### config.mk
export PLATFORM = ihp-sg13g2
export DESIGN_NAME = timebase_timer
export DESIGN_NICKNAME = d
export VERILOG_FILES = /design/src/rtl/timebase_timer.sv
export SDC_FILE = /design/constraint.sdc
export NUM_CORES = 1
export LEC_CHECK = 0
export ABC_AREA = 1
export BUFFER_PORTS_ARGS = -buffer_cell sg13g2_buf_2
export CAP_MARGIN = 5
export CORE_ASPECT_RATIO = 1.5
export CORE_MARGIN = 20
export CORE_UTILIZATION = 60
export CTS_CLUSTER_SIZE = 5
export DETAILED_ROUTE_END_ITERATION = 16
export HOLD_SLACK_MARGIN = 0.02
export PLACE_DENSITY = 0.83
export SYNTH_ARGS = -nofsm -noshare
export SYNTH_HDL_FRONTEND = slang
export SYNTH_SLANG_ARGS = --single-unit
export TNS_END_PERCENT = 30
### constraint.sdc
create_clock -name clk -period 12 [get_ports clk]
set_input_delay 1.8 -clock clk [delete_from_list [all_inputs] [get_ports clk]]
set_output_delay 1.8 -clock clk [all_outputs]
set_load 0.03 [all_outputs]
### src/rtl/timebase_timer.sv
// Game timebase: prescaled tick, wrapping elapsed-tick counter and
// NUM_CH independent one-shot / auto-reload countdown channels.
module timebase_timer #(
  parameter int CLK_HZ  = 50_000_000,
  parameter int TICK_HZ = 100,
  parameter int CNT_W   = 20,
  parameter int WRAP_AT = 1_000_000,
  parameter int NUM_CH  = 4,
  localparam int CH_W   = (NUM_CH > 1) ? $clog2(NUM_CH) : 1
) (
  input  logic                    clk,
  input  logic                    reset,
  input  logic                    enable,
  input  logic                    sync_clear,
  input  logic                    cmd_valid,
  input  logic [CH_W-1:0]         cmd_ch,
  input  logic [1:0]              cmd_op,
  input  logic                    cmd_auto,
  input  logic [CNT_W-1:0]        cmd_data,
  output logic                    tick,
  output logic [CNT_W-1:0]        elapsed,
  output logic                    wrap,
  output logic [NUM_CH*CNT_W-1:0] ch_count,
  output logic [NUM_CH-1:0]       ch_running,
  output logic [NUM_CH-1:0]       ch_done,
  output logic [NUM_CH-1:0]       ch_expired
);

  localparam int PRESCALE = CLK_HZ / TICK_HZ;
  localparam int PS_W     = $clog2(PRESCALE);
  localparam logic [PS_W-1:0]  PS_LAST = PS_W'(PRESCALE - 1);
  localparam logic [CNT_W-1:0] WRAP_V  = CNT_W'(WRAP_AT);
  localparam logic [CNT_W-1:0] ONE     = CNT_W'(1);

  localparam logic [1:0] OP_LOAD  = 2'b00;
  localparam logic [1:0] OP_START = 2'b01;
  localparam logic [1:0] OP_PAUSE = 2'b10;
  localparam logic [1:0] OP_CLEAR = 2'b11;

  typedef enum logic [1:0] {
    ST_IDLE,
    ST_RUN,
    ST_PAUSE,
    ST_DONE
  } ch_st_e;

  logic [PS_W-1:0]  ps_q, ps_d;
  logic [CNT_W-1:0] el_q, el_d;
  logic             tick_q, tick_d;
  logic             wrap_q, wrap_d;
  logic             tick_now;

  logic [CNT_W-1:0] rld_q [NUM_CH];
  logic [CNT_W-1:0] rld_d [NUM_CH];
  logic [CNT_W-1:0] cnt_q [NUM_CH];
  logic [CNT_W-1:0] cnt_d [NUM_CH];
  ch_st_e           st_q  [NUM_CH];
  ch_st_e           st_d  [NUM_CH];
  logic [NUM_CH-1:0] auto_q, auto_d;
  logic [NUM_CH-1:0] exp_q, exp_d;
  logic [NUM_CH-1:0] run_q, run_d;
  logic [NUM_CH-1:0] done_q, done_d;

  // sync_clear suppresses the tick and wins over enable
  always_comb begin
    ps_d     = ps_q;
    el_d     = el_q;
    wrap_d   = 1'b0;
    tick_now = enable && !sync_clear && (ps_q == PS_LAST);
    if (sync_clear) begin
      ps_d = '0;
      el_d = '0;
    end else if (enable) begin
      ps_d = (ps_q == PS_LAST) ? '0 : ps_q + PS_W'(1);
    end
    if (tick_now) begin
      if (el_q == WRAP_V) begin
        el_d   = '0;
        wrap_d = 1'b1;
      end else begin
        el_d = el_q + ONE;
      end
    end
    tick_d = tick_now;
  end

  always_comb begin
    for (int i = 0; i < NUM_CH; i++) begin
      rld_d[i]  = rld_q[i];
      cnt_d[i]  = cnt_q[i];
      st_d[i]   = st_q[i];
      auto_d[i] = auto_q[i];
      exp_d[i]  = 1'b0;
      if (cmd_valid && (int'(cmd_ch) == i)) begin
        unique case (cmd_op)
          OP_LOAD: begin
            rld_d[i]  = cmd_data;
            cnt_d[i]  = cmd_data;
            auto_d[i] = cmd_auto;
            st_d[i]   = ST_IDLE;
          end
          OP_START: begin
            if (st_q[i] == ST_DONE) begin
              cnt_d[i] = rld_q[i];
              st_d[i]  = ST_RUN;
            end else if (st_q[i] != ST_RUN) begin
              st_d[i] = ST_RUN;
            end
          end
          OP_PAUSE: begin
            if (st_q[i] == ST_RUN) st_d[i] = ST_PAUSE;
          end
          OP_CLEAR: begin
            cnt_d[i] = '0;
            st_d[i]  = ST_IDLE;
          end
          default: ;
        endcase
      end else if (tick_now && (st_q[i] == ST_RUN)) begin
        if (cnt_q[i] > ONE) begin
          cnt_d[i] = cnt_q[i] - ONE;
        end else if (auto_q[i]) begin
          cnt_d[i] = rld_q[i];
          exp_d[i] = 1'b1;
        end else begin
          cnt_d[i] = '0;
          st_d[i]  = ST_DONE;
          exp_d[i] = 1'b1;
        end
      end
      run_d[i]  = (st_d[i] == ST_RUN);
      done_d[i] = (st_d[i] == ST_DONE);
    end
  end

  always_ff @(posedge clk or posedge reset) begin
    if (reset) begin
      ps_q   <= '0;
      el_q   <= '0;
      tick_q <= 1'b0;
      wrap_q <= 1'b0;
      auto_q <= '0;
      exp_q  <= '0;
      run_q  <= '0;
      done_q <= '0;
      for (int i = 0; i < NUM_CH; i++) begin
        rld_q[i] <= '0;
        cnt_q[i] <= '0;
        st_q[i]  <= ST_IDLE;
      end
    end else begin
      ps_q   <= ps_d;
      el_q   <= el_d;
      tick_q <= tick_d;
      wrap_q <= wrap_d;
      auto_q <= auto_d;
      exp_q  <= exp_d;
      run_q  <= run_d;
      done_q <= done_d;
      for (int i = 0; i < NUM_CH; i++) begin
        rld_q[i] <= rld_d[i];
        cnt_q[i] <= cnt_d[i];
        st_q[i]  <= st_d[i];
      end
    end
  end

  assign tick       = tick_q;
  assign elapsed    = el_q;
  assign wrap       = wrap_q;
  assign ch_running = run_q;
  assign ch_done    = done_q;
  assign ch_expired = exp_q;

  for (genvar g = 0; g < NUM_CH; g++) begin : g_cnt
    assign ch_count[g*CNT_W +: CNT_W] = cnt_q[g];
  end

endmodule

### ihp-sg13g2_excerpts/config.mk
# Excerpt of ihp-sg13g2/config.mk
# A value set with ?= is a default, which the design's own settings replace.
export DONT_USE_CELLS += \
sg13g2_lgcp_1 \
sg13g2_sighold \
sg13g2_slgcp_1 \
sg13g2_dfrbp_2
export CORE_MARGIN ?= 17.5
export PLACE_DENSITY ?= 0.65
export MIN_ROUTING_LAYER    ?= Metal2
export MAX_ROUTING_LAYER    ?= Metal5
### ihp-sg13g2_excerpts/tech.lef
# Excerpt of ihp-sg13g2/lef/sg13g2_tech.lef
LAYER Metal1
  TYPE ROUTING ;
  DIRECTION HORIZONTAL ;
  PITCH 0.42 ;
  WIDTH 0.16 ;
END Metal1
LAYER Metal2
  TYPE ROUTING ;
  DIRECTION VERTICAL ;
  PITCH 0.48 ;
  WIDTH 0.20 ;
END Metal2
LAYER Metal3
  TYPE ROUTING ;
  DIRECTION HORIZONTAL ;
  PITCH 0.42 ;
  WIDTH 0.20 ;
END Metal3
LAYER Metal4
  TYPE ROUTING ;
  DIRECTION VERTICAL ;
  PITCH 0.48 ;
  WIDTH 0.20 ;
END Metal4
LAYER Metal5
  TYPE ROUTING ;
  DIRECTION HORIZONTAL ;
  PITCH 0.42 ;
  WIDTH 0.20 ;
END Metal5
# Excerpt of ihp-sg13g2/lef/sg13g2_stdcell.lef
SITE CoreSite
  CLASS CORE ;
  SIZE 0.48 BY 3.78 ;
END CoreSite
### ihp-sg13g2_excerpts/setRC.tcl
# Excerpt of ihp-sg13g2/setRC.tcl
# Resistance in kohm and capacitance in pF, per um of wire. Final timing uses extracted values instead.
set_layer_rc -layer Metal2 -resistance 2.53519E-03 -capacitance 1.69121E-04
set_layer_rc -layer Metal3 -resistance 1.54329E-03 -capacitance 1.82832E-04
set_layer_rc -layer Metal4 -resistance 6.31424E-04 -capacitance 1.66454E-04
set_layer_rc -layer Metal5 -resistance 6.84051E-04 -capacitance 8.57431E-05
set_wire_rc -signal -resistance 2.07259E-03 -capacitance 1.73072E-04
set_wire_rc -clock -resistance 2.48603E-03 -capacitance 1.44812E-04
### ihp-sg13g2_excerpts/cells.lib
/* Excerpt of the cell library that the flow read, with its values unchanged. It holds, for a
   selection of cell families, the type with the most total area after synthesis (run 1). Some cells
   of the worst setup path after layout (run 1) are included. Delay tables are given for some arcs
   of that path, cut to the rows and columns near its slews and loads. Where several tables fit an
   arc's edges, the slowest sets its delay; tables that set no delay on this path are left out. The
   other tables are samples, cut to their first index points. Everything else is left out. */
/* ihp-sg13g2/lib/sg13g2_stdcell_typ_1p20V_25C.lib */
library (sg13g2_stdcell_typ_1p20V_25C) {
  delay_model : table_lookup;
  capacitive_load_unit (1,pf);
  leakage_power_unit : "1pW";
  time_unit : "1ns";
  voltage_unit : "1V";
  nom_temperature : 25;
  nom_voltage : 1.2;
  operating_conditions (sg13g2_stdcell_typ_1p20V_25C) {
    process : 1;
    temperature : 25;
    voltage : 1.2;
  }
  power_lut_template (POWER_7x7ds1) {
    variable_1 : input_transition_time;
    variable_2 : total_output_net_capacitance;
  }
  lu_table_template (TIMING_DELAY_7x7ds1) {
    variable_1 : input_net_transition;
    variable_2 : total_output_net_capacitance;
  }
  power_lut_template (passive_POWER_7x1ds1) {
    variable_1 : input_transition_time;
  }
  cell (sg13g2_a21oi_1) {
    area : 9.072;
    cell_leakage_power : 114.477;
    pin (Y) {
      direction : "output";
      function : "!((A1*A2)+B1)";
      max_capacitance : 0.3;
    }
    pin (A1) {
      direction : "input";
      capacitance : 0.00301392;
    }
    pin (A2) {
      direction : "input";
      capacitance : 0.00304949;
    }
    pin (B1) {
      direction : "input";
      capacitance : 0.00287829;
    }
  }
  cell (sg13g2_buf_2) {
    area : 9.072;
    pin (X) {
      direction : "output";
      function : "A";
      max_capacitance : 0.6;
      timing () {
        related_pin : "A";
        timing_sense : positive_unate;
        timing_type : combinational;
        cell_rise (TIMING_DELAY_7x7ds1) {
          index_1 ("0.0186, 0.0966");
          index_2 ("0.001, 0.0468");
          values ( \
            "0.0560683, 0.126202", \
            "0.0935084, 0.164723" \
          );
        }
      }
    }
    pin (A) {
      direction : "input";
      capacitance : 0.00261926;
    }
  }
  cell (sg13g2_dfrbpq_1) {
    area : 48.9888;
    cell_leakage_power : 510.516;
    pin (Q) {
      direction : "output";
      function : "IQ";
      max_capacitance : 0.3;
    }
    pin (CLK) {
      direction : "input";
      capacitance : 0.00276968;
      internal_power () {
        rise_power (passive_POWER_7x1ds1) {
          index_1 ("0.0186, 0.0966");
          values ( \
            "0.0110468, 0.0106605" \
          );
        }
      }
    }
    pin (D) {
      direction : "input";
      capacitance : 0.00141962;
    }
    pin (RESET_B) {
      direction : "input";
      capacitance : 0.00508666;
    }
    ff (IQ,IQN) {
      clear : "RESET_B'";
      clocked_on : "CLK";
      next_state : "D";
    }
  }
  cell (sg13g2_inv_1) {
    area : 5.4432;
    pin (Y) {
      direction : "output";
      function : "!(A)";
      max_capacitance : 0.3;
      timing () {
        related_pin : "A";
        timing_sense : negative_unate;
        timing_type : combinational;
        cell_fall (TIMING_DELAY_7x7ds1) {
          index_1 ("0.0966, 0.174, 0.3294");
          index_2 ("0.0234, 0.039, 0.0648");
          values ( \
            "0.11785, 0.155482, 0.21366", \
            "0.151895, 0.196172, 0.259858", \
            "0.20284, 0.259958, 0.33725" \
          );
        }
      }
    }
    pin (A) {
      direction : "input";
      capacitance : 0.00286745;
    }
  }
  cell (sg13g2_nand2_1) {
    area : 7.2576;
    cell_leakage_power : 81.2456;
    pin (Y) {
      direction : "output";
      function : "!(A*B)";
      max_capacitance : 0.3;
      internal_power () {
        related_pin : "B";
        rise_power (POWER_7x7ds1) {
          index_1 ("0.0186, 0.0966");
          index_2 ("0.001, 0.0234");
          values ( \
            "0.00191815, 0.00206323", \
            "0.00176814, 0.00192937" \
          );
        }
      }
    }
    pin (A) {
      direction : "input";
      capacitance : 0.00288593;
    }
    pin (B) {
      direction : "input";
      capacitance : 0.00297812;
    }
  }
  cell (sg13g2_nand3_1) {
    area : 9.072;
    pin (Y) {
      direction : "output";
      function : "!(A*B*C)";
      max_capacitance : 0.3;
      timing () {
        related_pin : "A";
        timing_sense : negative_unate;
        timing_type : combinational;
        cell_rise (TIMING_DELAY_7x7ds1) {
          index_1 ("0.0186, 0.0966");
          index_2 ("0.001, 0.0234");
          values ( \
            "0.0256186, 0.0893872", \
            "0.0492942, 0.132368" \
          );
        }
      }
    }
    pin (A) {
      direction : "input";
      capacitance : 0.00287977;
    }
    pin (B) {
      direction : "input";
      capacitance : 0.00300949;
    }
    pin (C) {
      direction : "input";
      capacitance : 0.00297917;
    }
  }
  cell (sg13g2_nor2_1) {
    area : 7.2576;
    cell_leakage_power : 82.9235;
    pin (Y) {
      direction : "output";
      function : "!(A+B)";
      max_capacitance : 0.3;
      timing () {
        related_pin : "B";
        timing_sense : negative_unate;
        timing_type : combinational;
        cell_rise (TIMING_DELAY_7x7ds1) {
          index_1 ("0.0186, 0.0966, 0.174");
          index_2 ("0.001, 0.0234, 0.039, 0.0648");
          values ( \
            "0.0354437, 0.167884, 0.257977, 0.406183", \
            "0.0583183, 0.203188, 0.293381, 0.442158", \
            "0.0706742, 0.236449, 0.327929, 0.476635" \
          );
        }
      }
    }
    pin (A) {
      direction : "input";
      capacitance : 0.00304068;
    }
    pin (B) {
      direction : "input";
      capacitance : 0.00291906;
    }
  }
  cell (sg13g2_o21ai_1) {
    area : 9.072;
    cell_leakage_power : 126.64;
    pin (Y) {
      direction : "output";
      function : "!((A1+A2)*B1)";
      max_capacitance : 0.3;
      timing () {
        related_pin : "B1";
        timing_sense : negative_unate;
        timing_type : combinational;
        when : "(!A1 * A2)";
        cell_fall (TIMING_DELAY_7x7ds1) {
          index_1 ("0.0186, 0.0966, 0.174");
          index_2 ("0.001, 0.0234");
          values ( \
            "0.0305325, 0.125421", \
            "0.0513187, 0.164905", \
            "0.0623565, 0.198658" \
          );
        }
      }
    }
    pin (A1) {
      direction : "input";
      capacitance : 0.00337155;
    }
    pin (A2) {
      direction : "input";
      capacitance : 0.0033406;
    }
    pin (B1) {
      direction : "input";
      capacitance : 0.00320963;
    }
  }
}
Word level (Yosys, flattened, before mapping). Cells that the tools add are included.

Register bits after elaboration: 225. Input bits: 30. Output and inout port bits: 114. Word-level logic and storage cells: 173.

Add/sub/neg operators: 6. $lt $le $gt $ge: 4. Equality and inequality tests: 36. Multiplexer cells: 76. Reduce and logical (&&, ||, !) cells: 28.

Operator list (number): two-way mux 20 bit (23); one-hot mux 20 bit (3 select lines) (4); > comparator 20 x 1 -> 1 bit, second input constant (4); subtractor 20 x 1 -> 20 bit, second input constant (4); two-way mux 19 bit (3); two-way mux 2 bit (28); == test 2 bit, second input constant (12); one-hot mux 2 bit (3 select lines) (4); adder 20 x 1 -> 20 bit, second input constant (1); == test 2 x 1 -> 1 bit, second input constant (10); == test 20 bit, second input constant (1); adder 19 x 1 -> 19 bit, second input constant (1); == test 19 bit, second input constant (1); inequality test 4 x 1 -> 1 bit, second input constant (4); two-way mux 1 bit (14); inequality test 3 bit, second input constant (4); AND reduction 3 bit (4); nonzero test 2 bit (6); logical AND 1 bit (10); inequality test 2 x 1 -> 1 bit, second input constant (4); AND reduction 2 bit (4); zero test 2 bit (2); OR reduction 2 bit (1); zero test 1 bit (1).

Depth between registers and ports, before layout. Gate-level depths: netlist (run 1).

Word-level depth: 7. Depth in mapped cells: 16. Mapped depth without buffers: 16.

Least setup slack after synthesis (run 1). Ideal clock, no wire load.

Path kind: input-to-reg. From: in enable. To: reg cnt_q (netlist bit ch_count[52]). Library setup time: 0.123 ns. Arrival: 2.985 ns. Path slack: 8.893 ns. Stages: 11. Path buffers: 4. Path through: buf_2 -> nand3_1 -> nor4_1 -> nand3_1 -> nor2_2 -> inv_2 -> buf_8 -> o21ai_1 -> buf_8 -> buf_8 -> mux2_1.

Cells in the longest elaborated chain, start to end: 5.

Ends and longest elaborated chain: start, declared (RTL line 13) `input logic enable,`; logical AND 1 bit (2 in a row) (RTL line 69) `tick_now = enable && !sync_clear && (ps_q == PS_LAST);`; named net tick_d (RTL line 49) `logic tick_q, tick_d;`; logical AND 1 bit (RTL line 119) `end else if (tick_now && (st_q[i] == ST_RUN)) begin`; nonzero test 2 bit (no line); AND reduction 3 bit (no line); end signal, assigned by index (RTL line 162) `cnt_q[i] <= cnt_d[i];`; end, declared (RTL line 55) `logic [CNT_W-1:0] cnt_q [NUM_CH];`.

The timed path passes the listed nets, and every way through them passes these cells. A chain may end at the register's enable or synchronous reset.

Worst setup path in the final report (run 1).
From: in cmd_op[0]. To: reg cnt_q (netlist bit ch_count[2]).

Cells in the longest elaborated chain, start to end: 3.

Ends and longest elaborated chain: start, declared (RTL line 17) `input logic [1:0] cmd_op,`; == test 2 x 1 -> 1 bit, or another cell as far along (RTL line 95) `unique case (cmd_op)`; inequality test 4 x 1 -> 1 bit (no line), or another cell as far along; AND reduction 3 bit (no line) / two-way mux 20 bit (equally long branches).

Parallel ways exist; a longest one is shown, timed or not.

Use of the excerpt's cells after synthesis (run 1).
Instances and area: dfrbpq_1 (number 225, total area 11022.5 µm²); nand2_1 (number 316, total area 2293.4 µm²); o21ai_1 (number 237, total area 2150.1 µm²); a21oi_1 (number 139, total area 1261.0 µm²); nor2_1 (number 141, total area 1023.3 µm²); inv_1 (number 180, total area 979.8 µm²); nand3_1 (number 99, total area 898.1 µm²); buf_2 (number 12, total area 108.9 µm²); types not in the excerpt (25) (number 296, total area 3112.6 µm²); total (number 1645, total area 22849.7 µm²).

Cell delays on the worst setup path of the routed design (run 1). Loads are pin plus wire capacitance. Wire resistance can move a delay away from a plain table lookup.

Path kind: input-to-reg. Arrival at the input port: 1.8000 ns.

Arcs: buf_2 (pins A->X, edge in and out rise->rise, input wire delay 0.0002 ns, input transition 0.0003 ns, output load 0.0234 pF, cell delay 0.0813 ns); buf_1 (pins A->X, edge in and out rise->rise, input wire delay 0.0003 ns, input transition 0.0567 ns, output load 0.0302 pF, cell delay 0.1509 ns); inv_1 (pins A->Y, edge in and out rise->fall, input wire delay 0.0002 ns, input transition 0.1290 ns, output load 0.0236 pF, cell delay 0.1326 ns); nor2_1 (pins B->Y, edge in and out fall->rise, input wire delay 0.0002 ns, input transition 0.0957 ns, output load 0.0305 pF, cell delay 0.2436 ns); buf_1 (pins A->X, edge in and out rise->rise, input wire delay 0.0003 ns, input transition 0.2621 ns, output load 0.0395 pF, cell delay 0.2331 ns); o21ai_1 (pins B1->Y, edge in and out rise->fall, input wire delay 0.0011 ns, input transition 0.1670 ns, output load 0.0035 pF, cell delay 0.0764 ns); nand3_1 (pins A->Y, edge in and out fall->rise, input wire delay 0.0000 ns, input transition 0.0573 ns, output load 0.0032 pF, cell delay 0.0446 ns); nor2b_1 (pins B_N->Y, edge in and out rise->rise, input wire delay 0.0000 ns, input transition 0.0622 ns, output load 0.0180 pF, cell delay 0.1906 ns); buf_1 (pins A->X, edge in and out rise->rise, input wire delay 0.0001 ns, input transition 0.1692 ns, output load 0.0408 pF, cell delay 0.2172 ns); buf_1 (pins A->X, edge in and out rise->rise, input wire delay 0.0013 ns, input transition 0.1718 ns, output load 0.0383 pF, cell delay 0.2115 ns); buf_1 (pins A->X, edge in and out rise->rise, input wire delay 0.0004 ns, input transition 0.1616 ns, output load 0.0359 pF, cell delay 0.2020 ns); buf_1 (pins A->X, edge in and out rise->rise, input wire delay 0.0007 ns, input transition 0.1523 ns, output load 0.0262 pF, cell delay 0.1724 ns); nor2_1 (pins A->Y, edge in and out rise->fall, input wire delay 0.0002 ns, input transition 0.1134 ns, output load 0.0034 pF, cell delay 0.0627 ns); a22oi_1 (pins B2->Y, edge in and out fall->rise, input wire delay 0.0000 ns, input transition 0.0389 ns, output load 0.0023 pF, cell delay 0.0641 ns).

Arrival: 3.8880 ns. Required time: 12.1827 ns. Path slack: 8.2947 ns.

==> results of run 1 <==
## layout make-up
cell class,instances,area [µm²],share of cell area (%)
timing repair buffer,278,2280,8.50
clock buffer,57,2390,8.91
multi-input combinational,1151,10100,37.6
sequential,225,11000,41.1
inverter,188,1040,3.89
## per-stage QoR
| stage | area, µm² | cells | worst slack [ns] | hold WS, ns |
|---|---|---|---|---|
| after floorplan | 22900 | 1645 | 6.18 | 0.266 |
| after global placement | 24400 | 1842 | 8.21 | 0.278 |
| after detailed placement | 24400 | 1842 | 8.09 | 0.283 |
| after CTS | 26800 | 1899 | 8.43 | 0.291 |
| after global routing | 26800 | 1899 | 8.23 | 0.298 |
| final | 26800 | 1899 | 8.29 | 0.291 |
## placed cells by master, fill, tap and decap left out, types with 26 or more instances in the layout
cell type	n
buf_16	48
nand3_1	99
nor2b_1	26
o21ai_1	237
dfrbpq_1	225
nor3_1	40
buf_2	143
nor2_1	141
a21oi_1	139
nand2_1	316
inv_1	180
buf_1	135
## metal layers
layer   routed length (µm)  up-vias
Metal2               25900     5974
Metal1                   -     6179
Metal3               22900      849
Metal4                6850       20
Metal5                  79        -
## tightest hold or removal path, cell delays in order, from the launching register on
cell and delay (ns):
dfrbpq_1 0.17, nand2_1 0.04, o21ai_1 0.04
## path summary, 6_finish.rpt
path / endpoint / slack, ns / cells after the start
setup / recovery: ch_count[2]$_DFFE_PP0P_ / 8.29 / 14
hold / removal: rld_q[61]$_DFFE_PP0P_ / 0.29 / 2
setup reg to reg: ch_count[60]$_DFFE_PP0P_ / 9.71 / 16
hold reg to reg: rld_q[61]$_DFFE_PP0P_ / 0.29 / 2
max in group asynchronous: rld_q[53]$_DFFE_PP0P_ / 8.79 / 8
min in group asynchronous: ch_count[5]$_DFFE_PP0P_ / 1.77 / 2
## sequential cells by signal, summed over array words and instances, names as in the netlist, 4 cells and up
signal / cells
ch_expired: 4
auto_q: 4
elapsed: 20
ch_running: 4
st_q: 8
ch_count: 80
ch_done: 4
rld_q: 80
ps_q: 19
## cell families (layout without fill, tap and decap cells)
logic type / count (synthesis) / count (layout) / share of synthesized area, %
buffers and inverters: 269 / 523 / 7.68
and+or+nand+nor: 708 / 708 / 25.3
AOI/OAI and AO/OA: 426 / 426 / 17.7
xor gates and xnor gates: 16 / 16 / 1.02
muxes: 1 / 1 / 0.0794
DFF: 225 / 225 / 48.2
## where the power goes
part           internal (mW)  switching, mW
clock network          0.631          0.264
logic                  0.167          0.301
registers               1.22         0.0956
==> run_results.csv, run 1 <==
group,metric,value,unit
global_routing,grt_use_metal3,18.6,%
cells_and_area,fin_util,72.0,%
drt,vias,13000,
placed_design,port_buffers,143,
worst_setup_path,critical_path_required,12.18,ns
yosys,synth_top_area_cell,"dfrbpq_1",
sta,relSlewSlack,76.4,%
min_path,holdCritStartpoint,"rld_q[61]$_DFFE_PP0P_",
drt,wl,55.7,mm
cts,cts_resized,0,
sta,tns,0,ns
drt,drcViolationCount,0,
worst_setup_path,worst-path-buf-inv,8,
pwr,ir_drop,1.47,mV
cells_and_area,nNetsFinal,1928,
pwr,p_leak,841,nW
global_routing,grt.total_usage,13.2,%
outcome,status,"finished, final reports clean",
pwr,power,2.68,mW
worst_setup_path,path_class,"in -> reg",
cts,clkTransAtPathRegs,0.02,ns
sta,setup_viol,0,
global_routing,busiest_layer,"Metal2",
cts,cts_sinks,225,
cells_and_area,drive_above_1_share,12.5,%
placed_design,dpl.hpwl,42.7,mm
worst_setup_path,cp.arrival,3.89,ns
floorplan,core_area,37200,µm²
worst_setup_path,startpoint,"cmd_op[0]",
global_routing,grt_util_metal4,2.34,%
yosys,ys.flop_type,"dfrbpq_1",
worst_setup_path,max_stage_delay,0.24,ns
sta,post-route-min-period,3.71,ns
cells_and_area,fill_cells,1663,
cts,cts_hold_buffers,0,
drt,drtIter0Drc,1060,
floorplan,taps,0,
global_routing,grt_util_metal2,33.5,%
worst_setup_path,crit_top_cell,"buf_1",
global_routing,grt_pass1_vias,11900,
sta,tightest_slew,0.593,ns
worst_setup_path,endpoint_kind,"register",
floorplan,die_x,199,µm
global_routing,grt_antenna_before_repair,0,
run,cap_violations,0,
drt,viasPerCell,6.86,
floorplan,fp.dieH,279,µm
worst_setup_path,path_cells,"buf_2, buf_1, inv_1, nor2_1, buf_1, o21ai_1, nand3_1, nor2b_1, buf_1, buf_1, buf_1, buf_1, nor2_1, a22oi_1",
sta,slew_viol_final,0,
cells_and_area,n_antenna_cell,0,
sta,clock.fmax,0.270,GHz
yosys,synth_seq_cells,225,
global_routing,grt_pass1_wl,84.0,mm
yosys,synth_common_cells,"nand2_1, o21ai_1, dfrbpq_1, inv_1, nor2_1",
worst_setup_path,path_delay_family,"buffers and inverters",
sta,rsz0062_at_grt,"no",
yosys,synth_area_leaders,"dfrbpq_1, nand2_1, o21ai_1, a21oi_1, nor2_1",
cts,clockBufferDepth,3,
global_routing,grt_overflow,0,
sta,drv_fanout,0,
worst_setup_path,slowest_stage,"nor2_1",
drt,drtAntennaViolNets,0,
cts,clock_latency,0.32,ns
drt,dr.pass1.iters,5,
pwr,p_per_area,99.8,nW/µm²
sta,clock_skew,0.00961,ns
floorplan,fp-row-count,62,
placed_design,globalplace.congestion,0.548,
yosys,synth_cell_type_count,33,
cts,cts_setup_buffers,0,
floorplan,die_area,55600,µm²
floorplan,num_io_pins,144,
yosys,seq_area_frac_synth,48.2,%
floorplan,initial_utilization,61.4,%
cts,h-tree-depth,3,
worst_setup_path,r2r-start,"ps_q[0]$_DFFE_PP0P_",
yosys,synth_top_area_share,48.2,%
yosys,syn_avg_cell_area,13.9,µm²
sta,hold_violations,0,
cts,clock-root-buffer,"buf_8",
yosys,yosysWarnings,1,
cells_and_area,area_growth_syn_to_layout,17.3,%
cts,cts_tree,"done",
yosys,syn-num-nets,1675,
global_routing,grt_max_degree,9,
worst_setup_path,cp_max_fo,8,
cts,cts_buffers,54,
yosys,synth.most_common_cell,"nand2_1",
yosys,syn-cell-area,22900,µm²
min_path,hold_path_class,"reg -> reg",
worst_setup_path,start_kind,"input port",
sta,period_share,30.9,%
drt,wl_per_cell,29.4,µm
yosys,syn_inst,1645,
Note: power is estimated with default switching activity, not from simulation.
==> run 2, diff against run 1 <==
Settings changed: CORE_UTILIZATION 60 to 54, PLACE_DENSITY 0.83 to 0.79.
Clock period 12 ns to 3.3 ns, I/O delays scaled along.
==> run_results.csv, run 2 (synthesized netlist as in run 1, its figures left out) <==
group,metric,value,unit
outcome,status,"finished, final reports clean",
sta,period_share,66.6,%
cells_and_area,final_cell_mix,"nand2_1, o21ai_1, dfrbpq_1, inv_1, buf_2",
pwr,pwr-share-seq,49.1,%
worst_setup_path,endpoint_kind,"register",
min_path,hold_path_class,"reg -> reg",
cells_and_area,fin_util,65.3,%
floorplan,num_io_pins,144,
pwr,p_per_area,362,nW/µm²
pwr,p_sw,2.40,mW
cts,clockBufferDepth,3,
pwr,power.internal,7.32,mW
cts,clock_latency,0.32,ns
placed_design,globalplace.congestion,0.520,
sta,clock_skew,0.0124,ns
cells_and_area,instances_no_fill,1907,
min_path,worstHoldPathCells,2,
floorplan,fp.dieH,292,µm
global_routing,grt_max_degree,9,
sta,slew_viol_final,0,
sta,setup_viol,0,
cts,h-tree-depth,3,
placed_design,dpl.cell_count,1850,
cells_and_area,nNetsFinal,1936,
worst_setup_path,cp.arrival,2.39,ns
cells_and_area,fill_cells,2058,
worst_setup_path,max_stage_delay,0.41,ns
cells_and_area,final_common_cell,"nand2_1",
drt,wl_per_cell,29.5,µm
worst_setup_path,path_class,"reg -> reg",
drt,dr.pass1.iters,5,
drt,vias,12900,
worst_setup_path,reg2reg_depth,11,
global_routing,grt_pass1_wl,84.2,mm
cts,cts_buffers,54,
cts,clock-root-buffer,"buf_8",
global_routing,grt_pass1_vias,11900,
cts,clkTransAtPathRegs,0.02,ns
cts,cts_tree,"done",
worst_setup_path,critical_path_required,3.49,ns
cts,cts_sinks,225,
sta,relSlewSlack,75.6,%
cells_and_area,n_antenna_cell,0,
drt,viasPerCell,6.76,
pwr,power,9.72,mW
cts,cts_setup_buffers,0,
min_path,holdCritStartpoint,"auto_q[3]$_DFFE_PP0P_",
worst_setup_path,path_cells,"inv_1, nand4_1, nor4_1, nand3_1, nor2_2, inv_2, o21ai_1, buf_1, buf_1, o21ai_1, o21ai_1",
global_routing,grt_overflow,0,
worst_setup_path,slowest_stage,"o21ai_1",
sta,rsz0062_at_grt,"no",
placed_design,port_buffers,143,
floorplan,die_x,208,µm
sta,clock.fmax,0.455,GHz
drt,drtIter0Drc,1160,
worst_setup_path,crit_top_cell,"o21ai_1",
worst_setup_path,regToRegEndpoint,"ch_count[61]$_DFFE_PP0P_",
global_routing,grt.total_usage,12.1,%
drt,wl,56.2,mm
sta,post-route-min-period,2.20,ns
pwr,ir_drop,7.37,mV
sta,whs,0.290,ns
floorplan,taps,0,
drt,drcViolationCount,0,
worst_setup_path,cp_max_fo,8,
floorplan,die_area,60700,µm²
worst_setup_path,path_delay_family,"simple AND/OR/NAND/NOR gates",
min_path,holdPathEnd,"auto_q[3]$_DFFE_PP0P_",
floorplan,initial_utilization,55.5,%
placed_design,dpl.hpwl,43.4,mm
pwr,clock_power_share,33.5,%
sta,tightest_slew,0.613,ns
sta,hold_violations,0,
pwr,combPwrFrac,17.4,%
worst_setup_path,r2r-start,"ps_q[11]$_DFFE_PP0P_",
cells_and_area,area_growth_syn_to_layout,17.6,%
floorplan,fp-row-count,65,
worst_setup_path,worst-path-buf-inv,4,
worst_setup_path,regToRegSetupSlack,1.10,ns
sta,drv_fanout,0,
cts,cts_hold_buffers,0,
run,cap_violations,0,
worst_setup_path,start_kind,"register",
pwr,switching_share,24.7,%
drt,drtAntennaViolNets,0,
global_routing,grt_antenna_before_repair,0,
sta,tns,0,ns
worst_setup_path,startpoint,"ps_q[11]$_DFFE_PP0P_",
pwr,p_leak,1070,nW
cts,cts_resized,0,
cells_and_area,drive_above_1_share,12.5,%
floorplan,core_area,41200,µm²
==> run 2: per-layer routing <==
metal | wire length [µm] | global-route usage (%) | vias to the layer above
Metal1 | - | - | 6189
Metal2 | 27600 | 31.0 | 6006
Metal3 | 23100 | 17.2 | 679
Metal4 | 5350 | 1.52 | 14
Metal5 | 102 | 0 | -
==> run 2: metrics by stage <==
step                      setup WS, ns  area, µm²
final                             1.10      26900
after global routing             0.894      26900
after CTS                         1.06      26900
after detailed placement         0.861      24500
after global placement           0.927      24500
after floorplan                  0.667      22900
==> run 2: how the worst max path moves through the flow <==
stage                               endpoint  slack, ns  depth (start not counted)
floorplan              auto_q[0]$_DFFE_PP0P_       0.67                          1
global placement    ch_count[60]$_DFFE_PP0P_       0.93                         11
detailed placement  ch_count[61]$_DFFE_PP0P_       0.86                         11
CTS                 ch_count[61]$_DFFE_PP0P_       1.06                         11
global route        ch_count[61]$_DFFE_PP0P_       0.89                         11
finish              ch_count[61]$_DFFE_PP0P_       1.10                         11
==> run 2: power groups by stage <==
stage	Combinational [mW]	Clock (mW)	Sequential, mW
floorplan	0.857	0	4.99
detailed placement	1.69	0	4.78
CTS	1.70	3.25	4.77
global route	1.86	3.36	4.82
global placement	1.66	0	4.77
finish	1.70	3.26	4.77
==> run 2: layout make-up <==
class | instances | area, µm² | share of cell area [%]
clock buffers | 57 | 2390 | 8.89
inverters | 188 | 1040 | 3.88
multi-input cells | 1151 | 10100 | 37.5
flip-flops and latches | 225 | 11000 | 41.0
repair buffers | 286 | 2340 | 8.70
==> run 2: worst min-delay path, stage by stage, from the launching register on <==
cell,delay (ns)
dfrbpq_1,0.17
nand2_1,0.04
o21ai_1,0.04
==> run 3, diff against run 2 <==
Settings changed: CORE_UTILIZATION 54 to 59, PLACE_DENSITY 0.79 to 0.82.
Clock period 3.3 ns to 2.2 ns, I/O delays scaled along.
==> run_results.csv, run 3 (synthesized netlist as in run 1, its figures left out) <==
group,metric,value,unit
cts,cts_resized,0,
run,cap_violations,0,
pwr,power,14.6,mW
worst_setup_path,max_stage_delay,0.20,ns
pwr,pwr-share-seq,49.1,%
cells_and_area,n_antenna_cell,0,
sta,relSlewSlack,79.1,%
worst_setup_path,path_class,"reg -> reg",
cells_and_area,fill_cells,1773,
worst_setup_path,cp_max_fo,8,
worst_setup_path,path_cells,"nand2_1, inv_2, nand2_2, nor2b_2, nand2_2, inv_2, nand3_1, nor2_2, inv_2, o21ai_1, buf_1, buf_1, nand2_1, o21ai_1",
floorplan,taps,0,
worst_setup_path,start_kind,"register",
pwr,switching_share,24.5,%
cts,clock-root-buffer,"buf_8",
global_routing,grt_antenna_before_repair,0,
cts,cts_buffers,54,
drt,dr.pass1.iters,5,
sta,clock_skew,0.00675,ns
placed_design,dpl.hpwl,43.2,mm
min_path,holdPathEnd,"elapsed[8]$_DFFE_PP0P_",
sta,rsz0062_at_grt,"no",
cells_and_area,nNetsFinal,1948,
global_routing,grt_max_degree,9,
worst_setup_path,critical_path_required,2.38,ns
floorplan,fp.dieH,281,µm
sta,drv_fanout,0,
floorplan,die_area,56400,µm²
cts,cts_setup_buffers,0,
sta,slew_viol_final,0,
pwr,p_per_area,539,nW/µm²
cells_and_area,area_growth_syn_to_layout,18.3,%
drt,drtIter0Drc,1004,
drt,drtAntennaViolNets,0,
cells_and_area,instances_no_fill,1919,
drt,wl,55.6,mm
min_path,worstHoldPathCells,2,
min_path,holdCritStartpoint,"sync_clear",
min_path,hold_path_class,"in -> reg",
sta,clock.fmax,0.505,GHz
pwr,p_sw,3.57,mW
floorplan,fp-row-count,63,
cts,cts_sinks,225,
global_routing,grt_pass1_wl,84.2,mm
drt,vias,12900,
placed_design,globalplace.congestion,0.524,
floorplan,core_area,38200,µm²
pwr,clock_power_share,33.3,%
cells_and_area,final_cell_mix,"nand2_1, o21ai_1, dfrbpq_1, inv_1, buf_2",
cells_and_area,drive_above_1_share,13.2,%
sta,setup_viol,0,
placed_design,port_buffers,143,
worst_setup_path,regToRegSetupSlack,0.22,ns
sta,post-route-min-period,1.98,ns
cts,clock_latency,0.32,ns
worst_setup_path,reg2reg_depth,14,
pwr,p_leak,881,nW
sta,period_share,90.0,%
worst_setup_path,regToRegEndpoint,"ch_count[31]$_DFFE_PP0P_",
cts,cts_hold_buffers,0,
sta,fin_ws,0.220,ns
cts,h-tree-depth,3,
sta,tightest_slew,0.525,ns
sta,hold_violations,0,
worst_setup_path,slowest_stage,"dfrbpq_1",
global_routing,grt_overflow,0,
floorplan,die_x,201,µm
global_routing,grt_pass1_vias,11900,
worst_setup_path,crit_top_cell,"inv_2",
cts,clockBufferDepth,3,
floorplan,initial_utilization,59.9,%
global_routing,grt.total_usage,12.9,%
worst_setup_path,r2r-start,"ps_q[0]$_DFFE_PP0P_",
sta,tns,0,ns
cts,cts_tree,"done",
pwr,ir_drop,9.85,mV
worst_setup_path,cp.arrival,2.16,ns
cells_and_area,final_common_cell,"nand2_1",
cts,clkTransAtPathRegs,0.02,ns
drt,wl_per_cell,29.0,µm
outcome,status,"finished, final reports clean",
worst_setup_path,endpoint_kind,"register",
drt,drcViolationCount,0,
placed_design,dp_slack,0.207,ns
cells_and_area,fin_util,70.8,%
placed_design,dpl.cell_count,1862,
pwr,power.internal,11.0,mW
drt,viasPerCell,6.72,
floorplan,num_io_pins,144,
pwr,combPwrFrac,17.5,%
==> run 3: cell count changes in the layout (fill, tap and decap cells not counted) <==
cell	before	now
inv_4	1	2
buf_8	9	11
buf_4	0	2
buf_1	142	139
buf_2	144	155
inv_2	8	7
==> run 3: worst max-delay path, delay by kind of cell, from the launching register on <==
| kind | cells | cell delay (ns) |
|---|---|---|
| and+or+nand+nor | 7 | 0.74 |
| buffers and inverters | 5 | 0.64 |
| AOI/OAI and AO/OA | 2 | 0.28 |
| DFF | 1 | 0.20 |
==> run 3: final cells by class <==
type	count	area, µm²	share of cell area (%)
multi-input combinational	1151	10100	37.3
clock buffer	57	2390	8.84
sequential	225	11000	40.8
inverter	188	1050	3.87
timing repair buffer	298	2490	9.22
==> run 3: metrics by stage <==
| step | cell area (µm²) | hold WS, ns |
|---|---|---|
| finish | 27000 | 0.258 |
| floorplan | 22900 | 0.266 |
| detailed placement | 24600 | 0.283 |
| global placement | 24600 | 0.280 |
| CTS | 27000 | 0.244 |
| global route | 27000 | 0.238 |
==> run 3: how the worst max path moves through the flow <==
stage,startpoint,endpoint,slack [ns],cells after the start
2_1_floorplan,enable,ch_count[52]$_DFFE_PP0P_,0.56,11
3_3_place_gp,enable,ch_count[32]$_DFFE_PP0P_,0.26,11
3_5_place_dp,enable,ch_count[31]$_DFFE_PP0P_,0.21,11
4_1_cts,ps_q[0]$_DFFE_PP0P_,ch_count[31]$_DFFE_PP0P_,0.26,14
5_1_grt,ps_q[0]$_DFFE_PP0P_,ch_count[32]$_DFFE_PP0P_,0.07,14
6_report,ps_q[0]$_DFFE_PP0P_,ch_count[31]$_DFFE_PP0P_,0.22,14
==> run 3: per-layer routing <==
layer | vias to the layer above | global-route usage [%] | part of all wire (%) | wire [µm]
Metal4 | 8 | 2.19 | 11 | 6200
Metal1 | 6219 | - | - | -
Metal5 | - | 0 | 0.11 | 63
Metal3 | 803 | 18.6 | 41 | 22900
Metal2 | 5869 | 32.2 | 48 | 26500
==> run 3: power groups by stage <==
stage | Combinational (mW) | Sequential (mW) | Clock (mW)
2_1_floorplan | 1.29 | 7.47 | 0
3_3_place_gp | 2.49 | 7.16 | 0
3_5_place_dp | 2.53 | 7.17 | 0
4_1_cts | 2.56 | 7.15 | 4.86
5_1_grt | 2.82 | 7.23 | 5.02
6_report | 2.55 | 7.15 | 4.86
